==> src/rtl/bus_responder_pkg.sv <==
// Shared types and constants for the bus register responder and its channel FSMs.
package bus_responder_pkg;

    typedef enum logic [1:0] {
        StIdle,
        StWait,
        StRespond
    } chan_state_e;

    localparam int unsigned CntWidth = 4;

endpackage

==> src/rtl/responder_channel_fsm.sv <==
// Accept/wait/respond sequencer for one request channel; decode and storage live outside.
module responder_channel_fsm
    import bus_responder_pkg::*;
#(
    parameter int unsigned WaitCycles = 2
) (
    input  logic clk_i,
    input  logic rst_i,
    input  logic request_i,
    output logic accept_o,
    output logic ready_o,
    output logic busy_o,
    output logic done_o
);

    chan_state_e               state_q, state_d;
    logic [CntWidth-1:0]       cnt_q, cnt_d;

    always_ff @(posedge clk_i) begin
        if (rst_i) begin
            state_q <= StIdle;
            cnt_q   <= '0;
        end else begin
            state_q <= state_d;
            cnt_q   <= cnt_d;
        end
    end

    always_comb begin
        state_d  = state_q;
        cnt_d    = cnt_q;
        accept_o = 1'b0;
        ready_o  = 1'b0;
        busy_o   = 1'b0;
        done_o   = 1'b0;
        unique case (state_q)
            StIdle: begin
                ready_o = 1'b1;
                if (request_i) begin
                    accept_o = 1'b1;
                    cnt_d    = CntWidth'(WaitCycles);
                    state_d  = StWait;
                end
            end
            StWait: begin
                busy_o = 1'b1;
                // Leaving at zero means WaitCycles=0 still spends one cycle here.
                if (cnt_q == '0) begin
                    state_d = StRespond;
                end else begin
                    cnt_d = cnt_q - 1'b1;
                end
            end
            StRespond: begin
                done_o  = 1'b1;
                state_d = StIdle;
            end
            default: state_d = StIdle;
        endcase
    end

endmodule

==> src/rtl/bus_register_responder.sv <==
// Register file responder with independent read and write channels, address decode
// and per-register read-only protection.
module bus_register_responder
    import bus_responder_pkg::*;
#(
    parameter logic [31:0]           BASE_ADDRESS   = 32'h0000_0000,
    parameter int unsigned           REG_NUMBER     = 8,
    parameter int unsigned           WAIT_CYCLES    = 2,
    parameter logic [REG_NUMBER-1:0] READ_ONLY_MASK = '0,
    parameter logic [31:0]           RESET_VALUE    = '0
) (
    input  logic        clk_i,
    input  logic        rst_i,
    input  logic        write_request_i,
    input  logic [31:0] write_address_i,
    input  logic [31:0] write_data_i,
    input  logic [3:0]  write_strobe_i,
    output logic        write_ready_o,
    output logic        write_busy_o,
    output logic        write_done_o,
    output logic        write_error_o,
    input  logic        read_request_i,
    input  logic [31:0] read_address_i,
    output logic        read_ready_o,
    output logic        read_busy_o,
    output logic        read_done_o,
    output logic        read_error_o,
    output logic [31:0] read_data_o
);

    localparam int unsigned IdxW = (REG_NUMBER > 1) ? $clog2(REG_NUMBER) : 1;

    // Addresses below the base wrap to huge offsets and fall out of range.
    function automatic logic [29:0] word_index(input logic [31:0] addr);
        return 30'((addr - BASE_ADDRESS) >> 2);
    endfunction

    logic        wr_accept, wr_done, rd_accept, rd_done;
    logic [31:0] wr_addr_q, wr_addr_d, wr_data_q, wr_data_d, rd_addr_q, rd_addr_d;
    logic [3:0]  wr_strb_q, wr_strb_d;
    logic [31:0] rd_data_q, rd_data_d;
    logic [31:0] regs_q [REG_NUMBER];
    logic [31:0] regs_d [REG_NUMBER];

    responder_channel_fsm #(
        .WaitCycles (WAIT_CYCLES)
    ) u_write_fsm (
        .clk_i     (clk_i),
        .rst_i     (rst_i),
        .request_i (write_request_i),
        .accept_o  (wr_accept),
        .ready_o   (write_ready_o),
        .busy_o    (write_busy_o),
        .done_o    (wr_done)
    );

    responder_channel_fsm #(
        .WaitCycles (WAIT_CYCLES)
    ) u_read_fsm (
        .clk_i     (clk_i),
        .rst_i     (rst_i),
        .request_i (read_request_i),
        .accept_o  (rd_accept),
        .ready_o   (read_ready_o),
        .busy_o    (read_busy_o),
        .done_o    (rd_done)
    );

    logic [29:0]     wr_word, rd_word;
    logic [IdxW-1:0] wr_idx, rd_idx;
    logic            wr_err, rd_err;
    logic [31:0]     rd_value;

    always_comb begin
        wr_word = word_index(wr_addr_q);
        rd_word = word_index(rd_addr_q);
        wr_idx  = wr_word[IdxW-1:0];
        rd_idx  = rd_word[IdxW-1:0];
        rd_err  = (rd_addr_q[1:0] != 2'b00) || ({2'b00, rd_word} >= REG_NUMBER);
        wr_err  = (wr_addr_q[1:0] != 2'b00) || ({2'b00, wr_word} >= REG_NUMBER);
        if (!wr_err) begin
            wr_err = READ_ONLY_MASK[wr_idx];
        end
        rd_value = rd_err ? 32'h0 : regs_q[rd_idx];
    end

    always_comb begin
        wr_addr_d = wr_accept ? write_address_i : wr_addr_q;
        wr_data_d = wr_accept ? write_data_i    : wr_data_q;
        wr_strb_d = wr_accept ? write_strobe_i  : wr_strb_q;
        rd_addr_d = rd_accept ? read_address_i  : rd_addr_q;
        rd_data_d = rd_done   ? rd_value        : rd_data_q;
        regs_d    = regs_q;
        if (wr_done && !wr_err) begin
            for (int b = 0; b < 4; b++) begin
                if (wr_strb_q[b]) begin
                    regs_d[wr_idx][8*b +: 8] = wr_data_q[8*b +: 8];
                end
            end
        end
    end

    always_ff @(posedge clk_i) begin
        if (rst_i) begin
            wr_addr_q <= '0;
            wr_data_q <= '0;
            wr_strb_q <= '0;
            rd_addr_q <= '0;
            rd_data_q <= '0;
            regs_q    <= '{default: RESET_VALUE};
        end else begin
            wr_addr_q <= wr_addr_d;
            wr_data_q <= wr_data_d;
            wr_strb_q <= wr_strb_d;
            rd_addr_q <= rd_addr_d;
            rd_data_q <= rd_data_d;
            regs_q    <= regs_d;
        end
    end

    // Read value is taken from pre-commit storage, so a same-cycle write is not visible.
    assign write_done_o  = wr_done;
    assign write_error_o = wr_done && wr_err;
    assign read_done_o   = rd_done;
    assign read_error_o  = rd_done && rd_err;
    assign read_data_o   = rd_done ? rd_value : rd_data_q;

endmodule

==> config.mk <==
export PLATFORM = asap7
export DESIGN_NAME = bus_register_responder
export DESIGN_NICKNAME = d
export VERILOG_FILES = /design/src/rtl/bus_responder_pkg.sv /design/src/rtl/responder_channel_fsm.sv /design/src/rtl/bus_register_responder.sv
export SDC_FILE = /design/constraint.sdc
export NUM_CORES = 1
export LEC_CHECK = 0
export BUFFER_PORTS_ARGS = -buffer_cell BUFx2_ASAP7_75t_R
export CORE_UTILIZATION = 45
export CORNER = WC
export DETAILED_ROUTE_END_ITERATION = 6
export PLACE_DENSITY = 0.73
export RECOVER_POWER = 25
export SYNTH_ARGS = -nofsm -noshare
export SYNTH_HDL_FRONTEND = slang
export SYNTH_SLANG_ARGS = --single-unit
==> constraint.sdc <==
# times in ps, capacitances in fF
create_clock -name clk_i -period 515 [get_ports clk_i]
set_clock_uncertainty 5 [all_clocks]
set_input_delay 51.5 -clock clk_i [delete_from_list [all_inputs] [get_ports clk_i]]
set_output_delay 51.5 -clock clk_i [all_outputs]
set_load 5 [all_outputs]
==> results.json, run 1 <==
{
  "drc": 0,
  "fin_cells": 2645,
  "antennaDiodeCount": 0,
  "final_util_pct": 49.9,
  "end_kind": "output port",
  "place_area_um2": 296,
  "vias_per_cell": 7.74,
  "avgSynthCellArea_um2": 0.134,
  "crit_family": "buffers and inverters",
  "layout-drive-gt1-share_pct": 37.4,
  "vias": 20471,
  "tritoncts": "done",
  "powerDensity_nw_per_um2": 4820,
  "ys_seq_area_share_pct": 39.1,
  "die_height_um": 27.7,
  "holdWs_ps": 9.54,
  "grt_start_max_net_pins": 91,
  "finalCriticalPeriod_ps": 601,
  "coreArea_um2": 659,
  "nFillCells": 3024,
  "die-area_um2": 770,
  "sw_frac_of_total_pct": 25.7,
  "drt_iter0_markers": 577,
  "grt_pass1_wl_um": 9930,
  "finalWirelength_um": 6500,
  "fin_crit_sh_pct": 117,
  "slew_headroom_pct": -12.3,
  "vdd_drop_max_v": 0.00231,
  "synth_flop_cell": "DFFHQNx1",
  "yosys_warnings": 1,
  "critPathRequiredTime_ps": 459,
  "cp_max_fo": 30,
  "synthCells": 2227,
  "critical_path_class": "reg -> out",
  "fmax_mhz": 1660,
  "syn2layout_area_growth_pct": 10.3,
  "synth.distinct_cells": 30,
  "clock_latency_ps": 137,
  "fin_nets": 2493,
  "leakage_nw": 4400,
  "design_area_um2": 329,
  "max_stage_delay_ps": 123,
  "clkSlewWorstSetupHoldPaths_ps": 24,
  "rsz0062_at_grt": "true",
  "path_cells": "BUFx12f -> BUFx10 -> OA211x2 -> OR3x1 -> AO31x2 -> BUFx6f",
  "hold_viol": 0,
  "final_antenna_net_count": 0,
  "synth_area_leaders": "DFFHQNx1 39%, OA211x2 9.0%, OR3x1 7.5%",
  "grt_use_total_pct": 9.92,
  "async_reset_ff_share_pct": 0,
  "cp_slowest_cell": "DFFHQNx3",
  "synth_top_cell_by_area": "DFFHQNx1",
  "die_w_um": 27.7,
  "cts.htree.levels": 1,
  "p_sw_uw": 407,
  "cts-root-buf": "BUFx8",
  "violations": "slew limit, setup timing",
  "clock-sinks": 400,
  "cts_made_buffers": 24,
  "report.power.total_mw": 1.59,
  "cp-start-kind": "flop",
  "drv_cap": 0,
  "port_buffers": 143,
  "setup_violations": 102,
  "crit_arrival_ps": 545,
  "grt_pass1_vias": 18576,
  "hp-class": "in -> reg",
  "cts_buffer_depth": 3,
  "ys_ff_latch": 400,
  "comb_power_share_pct": 16.4,
  "dr.pass1.iters": 4,
  "clkPwrFrac_pct": 35.0,
  "worst_pin_slew_ps": 359,
  "crit_buf_inv": 3,
  "pwr-share-seq_pct": 48.6,
  "wl_per_cell_um": 2.46,
  "fp-row-count": 95,
  "overflow": 0,
  "hpwl_um": 4490,
  "ios": 144,
  "synthesis.area_um2": 298,
  "start_util_pct": 45.2,
  "synth_nets": 2331,
  "internal-power_mw": 1.17,
  "final-max-slew-violation-count": 115,
  "dp.cells": 2352,
  "status": "finished, violations left",
  "synth_top_area_share_pct": 39.1,
  "finalWorstSetupSlack_ps": -86.1,
  "gp_congestion": 0.577
}
[stage by stage]
stage / worst slack (ps) / setup TNS [ps]
3_3_place_gp: 22.4 / 0
5_1_grt: -108 / -7204
4_1_cts: -91.8 / -2713
2_1_floorplan: 84.8 / 0
3_5_place_dp: 19.5 / 0
6_report: -86.1 / -5360
[repair_timing]
action / 4_1_cts / 5_1_grt
pin swaps: 10 / 6
setup buffers: 34 / 13
hold buffers: 203 / 0
resized for setup: 141 / 14
endpoints found under the hold margin: 128 / 0
setup endpoints to repair: 34 / 93
[registers in the layout, summed over array words and instances, names as in the netlist]
name                 cells
regs_q                 256
rd_addr_q               32
rd_data_q               32
wr_addr_q               32
wr_data_q               32
u_read_fsm.cnt_q         4
u_write_fsm.cnt_q        4
wr_strb_q                4
u_read_fsm.state_q       2
u_write_fsm.state_q      2
[metal layers]
layer,vias up,track usage (%),wire [µm]
M1,7919,-,-
M2,11254,25.4,2730
M3,1184,19.0,2990
M4,114,2.76,667
M5,0,1.24,105
M6,0,0,0
M7,-,0,0
[final cells by class]
cell class | instances | area, µm² | share of cell area [%]
clock buffer | 39 | 9.45 | 2.87
clock inverter | 5 | 0.467 | 0.142
multi-input combinational | 1351 | 149 | 45.2
sequential | 400 | 117 | 35.5
inverter | 152 | 6.72 | 2.04
tap | 238 | 6.94 | 2.11
timing repair buffer | 460 | 40.0 | 12.2
[power by group through the flow]
| stage | sequential (mW) | combinational [mW] | clock (mW) |
|---|---|---|---|
| after floorplan | 0.790 | 0.211 | 0 |
| after global placement | 0.795 | 0.222 | 0 |
| after detailed placement | 0.795 | 0.224 | 0 |
| after CTS | 0.771 | 0.255 | 0.559 |
| after global routing | 0.772 | 0.271 | 0.580 |
| final | 0.771 | 0.259 | 0.555 |
[synth_stat cells (6+ instances only)]
| master | number |
|---|---|
| AND2x2 | 29 |
| AND2x4 | 11 |
| AND3x1 | 36 |
| AND3x4 | 10 |
| AND4x1 | 21 |
| AND5x2 | 21 |
| AO21x1 | 91 |
| AO21x2 | 8 |
| AO31x2 | 32 |
| AOI211x1 | 81 |
| BUFx12f | 10 |
| BUFx2 | 253 |
| BUFx3 | 55 |
| BUFx6f | 6 |
| DFFHQNx1 | 400 |
| INVx1 | 151 |
| NAND2x1 | 225 |
| NOR2x1 | 86 |
| OA211x2 | 229 |
| OAI21x1 | 161 |
| OR2x2 | 41 |
| OR3x1 | 257 |
[cell usage in the layout, fill, tap and decap left out, types with 2 or more instances in the layout]
master,n
INVx1,148
OA21x2,3
OR2x2,41
NAND2x2,2
AO21x2,8
AO31x2,32
BUFx2,383
INVx2,3
AND2x2,28
INVx5,2
DFFHQNx2,2
DFFHQNx1,397
OR4x1,2
AND3x1,36
BUFx3,13
OA211x2,229
NOR2x1,86
BUFx5,2
OR3x1,257
BUFx12f,9
AND4x1,20
BUFx4f,7
AND3x4,10
AND5x2,22
BUFx6f,53
BUFx8,3
BUFx16f,22
AO21x1,91
BUFx10,6
NAND2x1,223
INVx3,3
AOI211x1,81
AND2x4,12
AO32x1,2
OAI21x1,161
[path summary, 6_finish.rpt]
check                                          from                    end  slack [ps]  cells past startpoint
worst max register to register        wr_addr_q[23]            regs_q[177]          14                      8
worst min register to register  u_read_fsm.cnt_q[3]  u_read_fsm.state_q[1]          77                      1
worst min-delay path                 read_request_i    u_read_fsm.cnt_q[3]          10                      4
worst max-delay path                   rd_addr_q[3]        read_data_o[14]         -86                      6
[cells by family (layout without fill, tap and decap cells)]
family                 count (synthesis)  after routing  share of synthesized area, %
AND/OR/NAND/NOR                      742            742                          24.0
flip-flops                           400            400                          39.1
buffers and inverters                476            656                          11.2
AO/OA/AOI/OAI                        609            609                          25.7
[worst min-delay path, stage by stage]
cell and delay (ps):
BUFx2 22, AND3x1 52, OR4x1 33, INVx1 10
Note: power is estimated with default switching activity, not from simulation.
==> run 2, diff against run 1 <==
Settings changed: CORE_MARGIN set to 1.2.
==> run 2 against run 1 <==
The flow still finishes with violations (slew limit, setup timing). Cell area increased by 0.27%. Via count grew 0.33%. Sequential power about the same. Sequential share of layout area fell by 0.094 points. Flip-flop and latch count stayed put. Global-route usage is 0.36 points lower. Critical path depth up 1. Non-clock buffer count rose by 2. Largest cell class unchanged. Largest power group unchanged.
==> results.json, run 2 (same netlist as run 1, synthesis figures left out) <==
{
  "grt_start_max_net_pins": 76,
  "violations": "slew limit, setup timing",
  "syn2layout_area_growth_pct": 10.6,
  "finalWirelength_um": 6510,
  "drv_cap": 0,
  "leakage_nw": 4400,
  "reg2reg_from": "u_read_fsm.state_q[0]",
  "cts.htree.levels": 1,
  "die_w_um": 28.1,
  "reg2reg_depth": 6,
  "cp_max_fo": 5,
  "clkSlewWorstSetupHoldPaths_ps": 25,
  "fin_crit_sh_pct": 119,
  "m2_length_um": 2780,
  "crit_arrival_ps": 555,
  "tritoncts": "done",
  "grt_pass1_wl_um": 9990,
  "setup_violations": 33,
  "crit_buf_inv": 3,
  "layout-drive-gt1-share_pct": 37.5,
  "final-max-slew-violation-count": 64,
  "port_buffers": 143,
  "drc": 0,
  "vias_per_cell": 7.77,
  "final_common_cell": "DFFHQNx1",
  "critical_path_class": "reg -> out",
  "fin_nets": 2495,
  "powerDensity_nw_per_um2": 4950,
  "wl_per_cell_um": 2.46,
  "die_height_um": 28.1,
  "ios": 144,
  "hp-class": "in -> reg",
  "gp_congestion": 0.573,
  "hold_path_depth": 4,
  "fmax_mhz": 1640,
  "final_util_pct": 50.7,
  "cp_common_cell": "BUFx6f",
  "finalCriticalPeriod_ps": 611,
  "hpwl_um": 4580,
  "vdd_drop_max_v": 0.00215,
  "overflow": 0,
  "largest_reg_flops": 256,
  "report.power.total_mw": 1.63,
  "final_antenna_net_count": 0,
  "dr.pass1.iters": 4,
  "wl_m3_um": 2920,
  "drt_iter0_markers": 542,
  "tns_ps": -2751,
  "regMostFlops": "regs_q",
  "cts_made_buffers": 24,
  "finalWorstSetupSlack_ps": -96.1,
  "min_to": "wr_addr_q[22]",
  "rr_endpoint": "u_read_fsm.cnt_q[2]",
  "cts_buffer_depth": 3,
  "worst_pin_slew_ps": 412,
  "start_util_pct": 45.8,
  "final_cell_mix": "397 x DFFHQNx1, 372 x BUFx2, 257 x OR3x1",
  "antennaDiodeCount": 0,
  "wl_m4_um": 696,
  "max_stage_delay_ps": 85,
  "critPathRequiredTime_ps": 459,
  "coreArea_um2": 651,
  "path_cells": "AND4x1 -> AND5x1 -> AND4x2 -> BUFx6f -> BUFx6f -> AO31x2 -> BUFx4f",
  "cp_slowest_cell": "DFFHQNx1",
  "end_kind": "output port",
  "hold_viol": 0,
  "clock-sinks": 400,
  "vias": 20539,
  "cts-root-buf": "BUFx8",
  "grt_pass1_vias": 18532,
  "die-area_um2": 792,
  "ff2ff_setup_slack_ps": 7,
  "clock_latency_ps": 137,
  "rsz0062_at_grt": "true",
  "status": "finished, violations left",
  "crit_family": "simple AND/OR/NAND/NOR gates",
  "min_from": "write_address_i[22]",
  "slew_headroom_pct": -28.8,
  "grt_use_total_pct": 9.56,
  "fp-row-count": 94,
  "cp-start-kind": "flop",
  "worst-path-stages": 7
}
-- run 2: routing by layer --
layer  up-vias  share of wire (%)  GRT usage [%]
M1        7922                  -              -
M2       11327                 43           25.1
M3        1186                 45           17.6
M4         102                 11           2.77
M5           2                1.7           1.31
M6           0                  0              0
M7           -                  0              0
-- run 2: what timing repair did --
| action | 4_1_cts | 5_1_grt |
|---|---|---|
| hold buffers | 203 | 0 |
| setup endpoints to repair | 34 | 230 |
| gates cloned | 4 | 0 |
| gates resized for setup | 126 | 24 |
| hold endpoints to repair | 121 | 0 |
| pin swaps | 19 | 5 |
| setup buffers | 31 | 21 |
-- run 2: final cells by class --
type / instances / area (µm²)
Fill cell: 3190 / 321
Multi-Input combinational cell: 1351 / 149
Sequential cell: 400 / 117
Timing Repair Buffer: 462 / 39.6
Clock buffer: 35 / 10.1
Tap cell: 236 / 6.88
Inverter: 152 / 6.75
Clock inverter: 8 / 1.18
-- run 2: worst reg2reg max path: stages, from the launching register on --
cell and delay, ps:
DFFHQNx1 101, AND2x2 48, NAND2x1 16, BUFx2 170, AND2x2 86, AO21x1 30, AO32x1 35
-- run 2: how the worst max path moves through the flow --
stage	startpoint	end	slack, ps
after floorplan	rd_addr_q[30]	rd_data_q[0]	85
after global placement	rd_addr_q[28]	read_data_o[14]	19
after detailed placement	wr_addr_q[18]	regs_q[109]	17
after CTS	rd_addr_q[1]	read_data_o[10]	-108
after global routing	rd_addr_q[7]	read_data_o[12]	-118
final	rd_addr_q[7]	read_data_o[10]	-96
-- run 2: power breakdown --
part / internal (mW) / total, mW / switching [mW]
clock network: 0.336 / 0.602 / 0.266
logic: 0.122 / 0.260 / 0.135
registers: 0.751 / 0.770 / 0.0178
-- run 2: per-stage QoR --
step,hold slack (ps),std cells,setup slack (ps),instance area (µm²)
after floorplan,79.4,2227,84.8,298
after global placement,83.0,2347,19.2,296
after detailed placement,84.7,2347,16.7,296
after CTS,3.01,2628,-108,329
after global routing,2.87,2644,-118,330
final,10.2,2644,-96.1,330
